`src/rtl/lane_block_decoder.sv`:
```
// Multi-lane block decoder: strips Gen2/Gen3 sync headers, serialises each
// captured block into bytes (LSB byte first), classifies data vs ordered-set
// blocks and tracks per-lane block lock with a HUNT/LOCKED state machine.
//
// Handshake: a block is taken on a rising edge where blk_valid and blk_ready
// are both high; blk_valid may be held across cycles, and the block is not
// taken until blk_ready is seen high. blk_ready rises while the serializer is
// idle or showing its final byte, so blocks can stream back to back.
//
// The lock FSM state of each lane is visible directly on block_lock
// (bit n = 1 exactly while lane n is LOCKED).
module lane_block_decoder #(
   parameter int NUM_LANES = 2,
   parameter int LOCK_CNT  = 4,
   parameter int ERR_LIMIT = 3
) (
   input  logic                     enc_clk,
   input  logic                     rst,
   input  logic                     enable_dec,
   input  logic [1:0]               gen_speed,
   input  logic                     blk_valid,
   input  logic [NUM_LANES*132-1:0] lane_rx_enc,
   output logic                     blk_ready,
   output logic [NUM_LANES*8-1:0]   lane_rx,
   output logic                     byte_valid,
   output logic [NUM_LANES-1:0]     data_os,
   output logic [NUM_LANES-1:0]     hdr_err,
   output logic [NUM_LANES-1:0]     block_lock,
   output logic                     enable_deskew
);

   localparam logic [1:0] GEN4     = 2'b00;
   localparam logic [1:0] GEN3     = 2'b01;
   localparam logic [1:0] GEN2     = 2'b10;
   localparam logic [1:0] GEN_RSVD = 2'b11;

   localparam logic [0:0] ST_HUNT   = 1'b0;
   localparam logic [0:0] ST_LOCKED = 1'b1;

   localparam logic [3:0] CNT_MAX = 4'd15;
   localparam logic [3:0] LOCK_TH = 4'(LOCK_CNT);
   localparam logic [3:0] ERR_TH  = 4'(ERR_LIMIT);

   // Control and serializer state
   logic       en_q;
   logic [1:0] speed_q;
   logic       busy_q;
   logic [3:0] idx_q;
   logic       deskew_q;

   // Per-lane state
   logic [NUM_LANES-1:0][127:0] payload_q, payload_d;
   logic [NUM_LANES-1:0]        os_q, os_d;
   logic [NUM_LANES-1:0]        err_q, err_d;
   logic [NUM_LANES-1:0]        state_q, state_d;
   logic [NUM_LANES-1:0][3:0]   good_q, good_d;
   logic [NUM_LANES-1:0][3:0]   bad_q, bad_d;

   // Decoded view of the incoming block
   logic [NUM_LANES-1:0][127:0] dec_pay;
   logic [NUM_LANES-1:0]        dec_hv;
   logic [NUM_LANES-1:0]        dec_os;
   logic [NUM_LANES-1:0][3:0]   good_inc;
   logic [NUM_LANES-1:0][3:0]   bad_inc;

   logic       speed_chg;
   logic       flush;
   logic [3:0] last_idx;
   logic       accept;

   // A speed change while running costs one idle cycle, like a disable pulse.
   assign speed_chg  = enable_dec & en_q & (gen_speed != speed_q);
   assign flush      = ~enable_dec | (gen_speed == GEN_RSVD) | speed_chg;
   assign last_idx   = (gen_speed == GEN2) ? 4'd7 : 4'd15;
   assign blk_ready  = rst & ~flush & (~busy_q | (idx_q == last_idx));
   assign accept     = blk_valid & blk_ready;

   assign byte_valid    = busy_q;
   assign data_os       = os_q;
   assign hdr_err       = err_q;
   assign block_lock    = state_q;
   assign enable_deskew = deskew_q;

   // Header classification and payload extraction for the current speed
   always_comb begin
      for (int n = 0; n < NUM_LANES; n++) begin
         dec_pay[n] = lane_rx_enc[132*n +: 128];
         dec_hv[n]  = 1'b1;
         dec_os[n]  = 1'b0;
         case (gen_speed)
            GEN2: begin
               dec_pay[n] = {64'h0, lane_rx_enc[132*n+2 +: 64]};
               dec_hv[n]  = (lane_rx_enc[132*n +: 2] == 2'b10) ||
                            (lane_rx_enc[132*n +: 2] == 2'b01);
               dec_os[n]  = (lane_rx_enc[132*n +: 2] == 2'b01);
            end
            GEN3: begin
               dec_pay[n] = lane_rx_enc[132*n+4 +: 128];
               dec_hv[n]  = (lane_rx_enc[132*n +: 4] == 4'b1010) ||
                            (lane_rx_enc[132*n +: 4] == 4'b0101);
               dec_os[n]  = (lane_rx_enc[132*n +: 4] == 4'b0101);
            end
            default: begin
               dec_hv[n] = 1'b1;
               dec_os[n] = 1'b0;
            end
         endcase
      end
   end

   // Saturating increments of the lock and error counters
   always_comb begin
      for (int n = 0; n < NUM_LANES; n++) begin
         good_inc[n] = (good_q[n] == CNT_MAX) ? CNT_MAX : good_q[n] + 4'd1;
         bad_inc[n]  = (bad_q[n] == CNT_MAX) ? CNT_MAX : bad_q[n] + 4'd1;
      end
   end

   // Per-lane next state: capture, header status and lock FSM
   always_comb begin
      for (int n = 0; n < NUM_LANES; n++) begin
         payload_d[n] = payload_q[n];
         os_d[n]      = os_q[n];
         err_d[n]     = 1'b0;
         state_d[n]   = state_q[n];
         good_d[n]    = good_q[n];
         bad_d[n]     = bad_q[n];
         if (flush) begin
            payload_d[n] = '0;
            os_d[n]      = 1'b0;
            state_d[n]   = ST_HUNT;
            good_d[n]    = 4'd0;
            bad_d[n]     = 4'd0;
         end else if (accept) begin
            payload_d[n] = dec_pay[n];
            err_d[n]     = ~dec_hv[n];
            if (dec_hv[n]) os_d[n] = dec_os[n];
            case (state_q[n])
               ST_HUNT: begin
                  if (dec_hv[n]) begin
                     // Gen4 has no header to qualify, so one block is enough.
                     if ((gen_speed == GEN4) || (good_inc[n] >= LOCK_TH)) begin
                        state_d[n] = ST_LOCKED;
                        good_d[n]  = 4'd0;
                        bad_d[n]   = 4'd0;
                     end else begin
                        good_d[n] = good_inc[n];
                     end
                  end else begin
                     good_d[n] = 4'd0;
                  end
               end
               default: begin
                  if (!dec_hv[n]) begin
                     if (bad_inc[n] >= ERR_TH) begin
                        state_d[n] = ST_HUNT;
                        good_d[n]  = 4'd0;
                        bad_d[n]   = 4'd0;
                     end else begin
                        bad_d[n] = bad_inc[n];
                     end
                  end else begin
                     bad_d[n] = 4'd0;
                  end
               end
            endcase
         end
      end
   end

   // Byte selection from the captured payload, forced to zero when idle
   always_comb begin
      lane_rx = '0;
      for (int n = 0; n < NUM_LANES; n++) begin
         lane_rx[8*n +: 8] = busy_q ? payload_q[n][{idx_q, 3'b000} +: 8] : 8'h00;
      end
   end

   // Serializer control, speed tracking and deskew enable
   always_ff @(posedge enc_clk or negedge rst) begin
      if (!rst) begin
         en_q     <= 1'b0;
         speed_q  <= 2'b00;
         busy_q   <= 1'b0;
         idx_q    <= 4'd0;
         deskew_q <= 1'b0;
      end else begin
         en_q    <= enable_dec;
         speed_q <= gen_speed;
         if (flush) begin
            busy_q   <= 1'b0;
            idx_q    <= 4'd0;
            deskew_q <= 1'b0;
         end else begin
            deskew_q <= &state_q;
            if (accept) begin
               busy_q <= 1'b1;
               idx_q  <= 4'd0;
            end else if (busy_q) begin
               if (idx_q == last_idx) busy_q <= 1'b0;
               else                   idx_q  <= idx_q + 4'd1;
            end
         end
      end
   end

   // Per-lane registers
   always_ff @(posedge enc_clk or negedge rst) begin
      if (!rst) begin
         payload_q <= '0;
         os_q      <= '0;
         err_q     <= '0;
         state_q   <= '0;
         good_q    <= '0;
         bad_q     <= '0;
      end else begin
         payload_q <= payload_d;
         os_q      <= os_d;
         err_q     <= err_d;
         state_q   <= state_d;
         good_q    <= good_d;
         bad_q     <= bad_d;
      end
   end

endmodule

```
`config.mk`:
```
export PLATFORM = ihp-sg13g2
export DESIGN_NAME = lane_block_decoder
export DESIGN_NICKNAME = d
export VERILOG_FILES = /design/src/rtl/lane_block_decoder.sv
export SDC_FILE = /design/constraint.sdc
export NUM_CORES = 1
export LEC_CHECK = 0
export ABC_AREA = 1
export BUFFER_PORTS_ARGS = -buffer_cell sg13g2_buf_2
export CAP_MARGIN = 10
export CORE_MARGIN = 17
export CORE_UTILIZATION = 45
export DETAILED_ROUTE_END_ITERATION = 10
export MAX_ROUTING_LAYER = Metal4
export PLACE_DENSITY = 0.69
export SYNTH_ARGS = -nofsm -noshare
export SYNTH_HDL_FRONTEND = slang
export SYNTH_SLANG_ARGS = --single-unit
export TNS_END_PERCENT = 10
```
`constraint.sdc`:
```
create_clock -name enc_clk -period 4.4 [get_ports enc_clk]
set_clock_uncertainty 0.1 [all_clocks]
set_input_delay 0.66 -clock enc_clk [delete_from_list [all_inputs] [get_ports enc_clk]]
set_output_delay 0.66 -clock enc_clk [all_outputs]
set_load 0.005 [all_outputs]
```
==> results_dict.tcl, run 1 <==
set metrics [dict create \
    grt_max_degree 9 \
    hold_depth 2 \
    period_share 0.687 \
    startpoint_type "register" \
    r2r_end "payload_q[108]" \
    grt_pass1_wl_mm 124 \
    min_to "payload_q[51]" \
    synth_area_sq_mm 0.0306 \
    dr.pass1.iters 5 \
    rsz0062_at_grt "no" \
    cts_tree "done" \
    clk_pin_slew_ns 0.03 \
    cp.required_ns 3.64 \
    setup_tns_ns 0 \
    p_leak_nw 2170 \
    fmax_mhz 331 \
    initial_core_util 0.457 \
    stdcell_count 2511 \
    syn_to_final_growth_pct 14.4 \
    die_x_microns 295 \
    wl_metal4_mm 2.95 \
    die_h_microns 295 \
    drt_wl_total_mm 83.0 \
    max-vdd-ir-drop_mv 3.49 \
    coreArea_sq_mm 0.0669 \
    dieArea_sq_mm 0.0868 \
    synth_cells 2046 \
    ys.warnings.count 1 \
    num-fill-cells 3888 \
    end_kind "output pin" \
    root_buffer "buf_8" \
    grt_most_used_layer "Metal2" \
    metal2Wirelength_mm 39.2 \
    cts_hold_buffers 0 \
    drc_errors 0 \
    status "finished clean" \
    clkSinkCount 279 \
    post-cts-setup-buffers 0 \
    grt_use_metal2 0.279 \
    synth-main-ff-cell "dfrbpq_1" \
    nNetsFinal 2777 \
    cp_data_arrival_time_ns 2.26 \
    worstMarginPinSlew_ns 0.430 \
    hpwl_mm 68.3 \
    num_io_pins 295 \
    slew_violations 0 \
    track_usage 0.169 \
    r2r_slack_ns 2.11 \
    seq_area_frac_synth 0.447 \
    period_needed_ns 3.02 \
    cts-buffers-inserted 44 \
    gr-total-overflow 0 \
    drtIter0Drc 1285 \
    cap_violations 0 \
    grt_use_metal4 0.00123 \
    power.total_mw 6.34 \
    drive_above_1_share 0.146 \
    dp.cells 2461 \
    hold_class "reg -> reg" \
    max_slew_margin 0.828 \
    worstPathMaxFanout 8 \
    grt_pass1_vias 17400 \
    dr_total_vias 16900 \
    ys_types 28 \
    setup_viol 0 \
    path_class "reg -> out" \
    cellPowerDensity_mw_per_mm2 181 \
    wl_per_cell_microns 33.1 \
    viasPerCell 6.72 \
    io_buffers 294 \
    synth.net_count 2316 \
    drv_fanout 0 \
    post-synth-top-count-cell "o21ai_1" \
    r2r_start "idx_q[2]" \
    place_congestion 0.701 \
    cts.path.max_buffers 3 \
    synth.top_cell.area_share 0.447 \
    nWellTaps 0 \
    clk_latency_ns 0.31 \
    cts-resized-gates 0 \
    metal3_length_mm 40.9 \
    synth_area_leaders "dfrbpq_1 45%, o21ai_1 9.8%, nand2_1 7.4%" \
    use_metal3 0.214 \
    row_count 68 \
    yosysTopAreaCell "dfrbpq_1" \
    htree_levels 3 \
    hp-start "payload_q[51]" \
    synth_area_per_cell_sq_um 14.9 \
    num_antenna_cells 0 \
    synth_seq_cells 279 \
    reg2reg_depth 14 \
    antenna_found_initial 0 \
    drtAntennaViolNets 0 \
    yosys-top-cells-count "330 x o21ai_1, 313 x nand2_1, 279 x dfrbpq_1, 211 x nand3_1, 169 x nand2b_1" \
    hold_viol_final 0 \
]
==> metrics by stage <==
| step | utilization | setup slack [ns] | instance area [sq um] | hold WS (ns) |
|---|---|---|---|---|
| after floorplan | - | 2.31 | 30600 | 0.165 |
| final | 0.523 | 1.38 | 35000 | 0.186 |
| after detailed placement | 0.492 | 1.45 | 32900 | 0.179 |
| after global routing | 0.523 | 1.24 | 35000 | 0.201 |
| after global placement | 0.492 | 1.63 | 32900 | 0.177 |
| after CTS | 0.523 | 1.43 | 35000 | 0.187 |
==> state kept, by name, summed over array words and instances, names as in the netlist <==
signal         count
good_q             4
block_lock         2
bad_q              4
idx_q              4
en_q               1
enable_deskew      1
speed_q            2
hdr_err            2
data_os            2
byte_valid         1
payload_q        256
==> power by group <==
part           internal, mW  switching (mW)
logic                 0.197           0.345
registers              3.51          0.0241
clock network          1.47           0.789
==> final cells by class <==
class | instances | area, sq um | area share
clock buffers | 49 | 2030 | 0.0580
clock inverters | 1 | 5.44 | 0.000156
inverters | 72 | 406 | 0.0116
multi-input cells | 1501 | 13900 | 0.398
flip-flops and latches | 279 | 13700 | 0.391
repair buffers | 609 | 4960 | 0.142
==> routing by layer <==
| layer | up-vias | part of all wire |
|---|---|---|
| Metal1 | 8379 | - |
| Metal2 | 7961 | 0.47 |
| Metal4 | 0 | 0.036 |
| Metal5 | - | 0 |
| Metal3 | 534 | 0.49 |
==> cells in the final DEF, fill, tap and decap left out, types with 67 or more instances in the layout <==
master,synthesis,routed
nand2b_1,169,169
inv_1,66,67
a221oi_1,106,106
o21ai_1,330,330
buf_1,111,314
nand3_1,211,211
a22oi_1,150,150
nand2_1,313,313
and2_1,71,71
dfrbpq_1,279,279
buf_2,30,295
==> logic make-up after synthesis <==
logic type	count (synthesis)	share of synthesized area
xor gates and xnor gates	2	0.000950
DFF	279	0.447
AOI/OAI and AO/OA	648	0.220
and+or+nand+nor	851	0.233
buffers and inverters	266	0.0982
==> worst max-delay path: stages (launching register included) <==
cell and delay [ns]:
dfrbpq_1 0.23, inv_1 0.20, buf_1 0.22, buf_1 0.23, buf_1 0.20, buf_1 0.17
nand2b_1 0.10, nand3_1 0.06, nand3_1 0.21, nand3_1 0.10, a21oi_1 0.13, buf_2 0.11
==> how the worst max path moves through the flow <==
stage	start	to	slack, ns	cells after the start
after global placement	gen_speed[1]	payload_q[88]	1.63	15
after global routing	idx_q[2]	lane_rx[11]	1.24	11
final	idx_q[2]	lane_rx[10]	1.38	11
after CTS	idx_q[2]	lane_rx[10]	1.43	11
after detailed placement	gen_speed[1]	payload_q[108]	1.45	15
after floorplan	gen_speed[1]	blk_ready	2.31	11
Note: power is estimated with default switching activity, not from simulation.
==> run 2, diff against run 1 <==
Settings changed: PLACE_DENSITY 0.69 to 0.71.
Clock period 4.4 ns to 2.6 ns, I/O delays scaled along.
==> results_dict.tcl, run 2 (synthesis results as in run 1) <==
set metrics [dict create \
    num_io_pins 295 \
    cts-buffers-inserted 44 \
    startpoint_type "register" \
    dr.pass1.iters 5 \
    drtIter0Drc 1245 \
    dp.cells 2493 \
    syn_to_final_growth_pct 15.6 \
    clk_latency_ns 0.31 \
    clkSinkCount 279 \
    worstPathMaxFanout 8 \
    drt_wl_total_mm 84.3 \
    viasPerCell 6.71 \
    root_buffer "buf_8" \
    row_count 68 \
    dp_slack_ns 0.392 \
    stdcell_count 2543 \
    max_slew_margin 0.797 \
    cp.required_ns 2.11 \
    drive_above_1_share 0.156 \
    cap_violations 0 \
    cellPowerDensity_mw_per_mm2 303 \
    coreArea_sq_mm 0.0669 \
    post-route-util 0.529 \
    wl_metal4_mm 3.94 \
    path_class "reg -> out" \
    worst_hold_slack_ns 0.0813 \
    slew_violations 0 \
    p_leak_nw 2160 \
    crit_slowest_cell "buf_1" \
    metal3_length_mm 41.5 \
    period_needed_ns 2.44 \
    hpwl_mm 69.6 \
    drtAntennaViolNets 0 \
    end_kind "output pin" \
    fmax_mhz 410 \
    metal2Wirelength_mm 38.9 \
    die_h_microns 295 \
    drv_fanout 0 \
    setup_tns_ns 0 \
    final_cell_mix "330 x o21ai_1, 318 x buf_1, 313 x nand2_1, 313 x buf_2, 279 x dfrbpq_1" \
    hold_class "in -> reg" \
    io_buffers 294 \
    cts_tree "done" \
    grt_pass1_vias 17500 \
    nNetsFinal 2809 \
    period_share 0.938 \
    max_stage_delay_ns 0.21 \
    max-vdd-ir-drop_mv 7.18 \
    power.total_mw 10.7 \
    rsz0062_at_grt "no" \
    crit_chain "buf_1 -> buf_1 -> buf_1 -> buf_1 -> a21oi_1 -> o21ai_1 -> nand3_1 -> nand3_1 -> a21oi_1 -> buf_2" \
    dieArea_sq_mm 0.0868 \
    num_antenna_cells 0 \
    nWellTaps 0 \
    final_area_sq_mm 0.0353 \
    setup_viol 0 \
    cp_num_buf_inv 5 \
    dr_total_vias 17100 \
    largest_reg_flops 256 \
    cts.path.max_buffers 3 \
    worst_path_most_repeated_cell "buf_1" \
    setup_ws_ns 0.161 \
    hold_viol_final 0 \
    antenna_found_initial 0 \
    die_x_microns 295 \
    drc_errors 0 \
    layout_commonest_cell "o21ai_1" \
    critical-path-top-delay-family "buffers and inverters" \
    gr-total-overflow 0 \
    top_register "payload_q" \
    place_congestion 0.719 \
    initial_core_util 0.457 \
    status "finished clean" \
    cts_hold_buffers 0 \
    placed_cell_area_sq_mm 0.0333 \
    cp_data_arrival_time_ns 1.95 \
    worstMarginPinSlew_ns 0.508 \
    htree_levels 3 \
    grt_max_degree 9 \
    track_usage 0.171 \
    wl_per_cell_microns 33.2 \
    grt_pass1_wl_mm 125 \
    clk_pin_slew_ns 0.03 \
]
## run 2: changes by cell type in the layout (fill, tap and decap cells not counted), sizes merged
| cell | delta |
|---|---|
| buf | +32 |
## run 2: final cells by class
type	count	area, sq um
Multi-Input combinational cell	1501	13900
Inverter	72	408
Timing Repair Buffer	641	5340
Sequential cell	279	13700
Clock buffer	49	2030
Clock inverter	1	5.44
Fill cell	3873	31500
## run 2: report_power, final
group	switching (mW)	internal [mW]	total, mW
Combinational	0.592	0.355	0.947
Sequential	0.0411	5.94	5.99
Clock	1.31	2.48	3.79
Total	1.94	8.78	10.7
## run 2: final timing paths
check,slack (ns),end,from,cells past startpoint
setup / recovery,0.16,lane_rx[0],idx_q[2],10
hold / removal,0.08,en_q,enable_dec,1
setup reg to reg,0.69,payload_q[75],idx_q[0],11
hold reg to reg,0.19,payload_q[156],payload_q[156],2
max in group asynchronous,1.05,payload_q[78],rst,6
min in group asynchronous,0.39,payload_q[51],rst,2
## run 2: routing by layer
metal / up-vias / track usage / part of all wire
Metal1: 8459 / - / -
Metal2: 7986 / 0.278 / 0.46
Metal3: 619 / 0.219 / 0.49
Metal4: 0 / 0.00438 / 0.047
Metal5: - / - / 0
## run 2: worst register-to-register path: cells and delay by family, from the launching register on
| kind | cells | stage delay (ns) |
|---|---|---|
| buffers and inverters | 3 | 0.50 |
| flip-flops | 1 | 0.31 |
| AO/OA/AOI/OAI | 1 | 0.13 |
| AND/OR/NAND/NOR | 7 | 0.75 |
## run 2: what timing repair did
item	4_1_cts	5_1_grt
endpoints found under the setup margin	0	7
setup buffers	0	0
gates resized for setup	0	2
hold endpoints to repair	0	0
==> run 3, diff against run 2 <==
Settings changed: BUFFER_PORTS_ARGS -buffer_cell sg13g2_buf_2 to not set, DONT_BUFFER_PORTS set to 1, PLACE_DENSITY 0.71 to 0.66.
==> results_dict.tcl, run 3 (synthesis results as in run 1) <==
set metrics [dict create \
    cp.required_ns 2.11 \
    crit_slowest_cell "dfrbpq_1" \
    period_share 0.928 \
    reg2reg_depth 13 \
    placed_cell_area_sq_mm 0.0302 \
    cap_violations 0 \
    num_antenna_cells 0 \
    coreArea_sq_mm 0.0669 \
    die_h_microns 295 \
    rsz0062_at_grt "no" \
    track_usage 0.164 \
    top_register "payload_q" \
    worstPathMaxFanout 8 \
    root_buffer "buf_8" \
    initial_core_util 0.457 \
    cts-buffers-inserted 44 \
    critical-path-top-delay-family "buffers and inverters" \
    r2r_end "payload_q[101]" \
    period_needed_ns 2.41 \
    hp-start "blk_valid" \
    startpoint_type "register" \
    path_class "reg -> out" \
    row_count 68 \
    status "finished clean" \
    slew_violations 0 \
    num_io_pins 295 \
    viasPerCell 7.24 \
    hold_depth 2 \
    cp_num_buf_inv 5 \
    layout_commonest_cell "o21ai_1" \
    drive_above_1_share 0.0431 \
    place_congestion 0.714 \
    nNetsFinal 2470 \
    drv_fanout 0 \
    hpwl_mm 65.5 \
    clkSinkCount 279 \
    drtIter0Drc 1336 \
    cp_data_arrival_time_ns 1.92 \
    r2r_slack_ns 0.61 \
    drt_wl_total_mm 81.8 \
    final_cell_mix "330 x o21ai_1, 313 x nand2_1, 279 x dfrbpq_1, 279 x buf_1, 211 x nand3_1" \
    min_to "payload_q[58]" \
    max_stage_delay_ns 0.27 \
    drc_errors 0 \
    max_slew_margin 0.825 \
    post-cts-setup-buffers 0 \
    crit_chain "inv_2 -> buf_2 -> buf_1 -> buf_1 -> buf_1 -> nand2b_1 -> nand3_1 -> o21ai_1 -> a21oi_1 -> a21oi_1" \
    cts.path.max_buffers 3 \
    grt_max_degree 281 \
    post-route-util 0.483 \
    antenna_found_initial 0 \
    wl_per_cell_microns 37.1 \
    largest_reg_flops 256 \
    drtAntennaViolNets 0 \
    die_x_microns 295 \
    hold_class "in -> reg" \
    grt_pass1_vias 15800 \
    final_area_sq_mm 0.0323 \
    max-vdd-ir-drop_mv 9.41 \
    io_buffers 0 \
    power.total_mw 10.4 \
    grt_pass1_wl_mm 119 \
    fmax_mhz 414 \
    cellPowerDensity_mw_per_mm2 323 \
    setup_viol 0 \
    dr.pass1.iters 5 \
    p_leak_nw 2320 \
    r2r_start "idx_q[3]" \
    syn_to_final_growth_pct 5.67 \
    end_kind "output pin" \
    cts_tree "done" \
    dr_total_vias 16000 \
    dieArea_sq_mm 0.0868 \
    nWellTaps 0 \
    clk_latency_ns 0.31 \
    htree_levels 3 \
    clk_pin_slew_ns 0.03 \
    gr-total-overflow 0 \
    worstMarginPinSlew_ns 0.438 \
    hold_viol_final 0 \
    worst_path_most_repeated_cell "buf_1" \
    setup_tns_ns 0 \
]
## run 3: cell types whose count changed in the layout (fill, tap and decap cells not counted), sizes merged
| cell | previous run | this run |
|---|---|---|
| dlygate4sd3 | 0 | 3 |
| buf | 690 | 348 |
## run 3: routing by layer
metal | wire length, microns | global-route usage | share of wire | up-vias
Metal1 | - | - | - | 7772
Metal2 | 38500 | 0.271 | 0.47 | 7627
Metal3 | 40100 | 0.208 | 0.49 | 563
Metal4 | 3190 | 0.00222 | 0.039 | 0
Metal5 | 0 | - | 0 | -
## run 3: final cells by class
class | count | area [sq um]
Clock buffer | 49 | 2030
Clock inverter | 1 | 5.44
Fill cell | 3969 | 34600
Inverter | 72 | 408
Multi-Input combinational cell | 1501 | 13900
Sequential cell | 279 | 13700
Timing Repair Buffer | 302 | 2290
## run 3: worst max-delay path by stage
stage | slack [ns] | start | depth (start not counted) | end
2_1_floorplan | 1.03 | gen_speed[1] | 15 | payload_q[10]
3_3_place_gp | 0.33 | idx_q[2] | 9 | lane_rx[1]
3_5_place_dp | 0.28 | idx_q[2] | 9 | lane_rx[1]
4_1_cts | 0.04 | idx_q[2] | 9 | lane_rx[1]
5_1_grt | 0.03 | idx_q[2] | 10 | lane_rx[3]
6_report | 0.19 | idx_q[2] | 10 | lane_rx[7]
## run 3: timing repair
item / in CTS / in global routing
gates cloned: 0 / 0
hold endpoints to repair: 3 / 0
endpoints found under the setup margin: 2 / 4
hold buffers: 3 / 0
gates resized for setup: 3 / 5
## run 3: where the power goes
part / internal, mW / switching [mW]
logic: 0.235 / 0.413
clock network: 2.48 / 1.33
registers: 5.94 / 0.0429
total: 8.66 / 1.79
## run 3: stage by stage
step | setup WS (ns) | hold slack (ns) | instances
CTS | 0.0389 | 0.0855 | 2204
detailed placement | 0.284 | 0.179 | 2151
global placement | 0.328 | 0.177 | 2151
finish | 0.187 | 0.0936 | 2204
floorplan | 1.03 | 0.165 | 2046
global route | 0.0309 | 0.0833 | 2204
## run 3: worst register-to-register path: cells and delay by family, from the launching register on
kind,cells,stage delay [ns]
flops,1,0.35
buf+inv,5,0.89
compound gates,2,0.14
simple gates,6,0.38
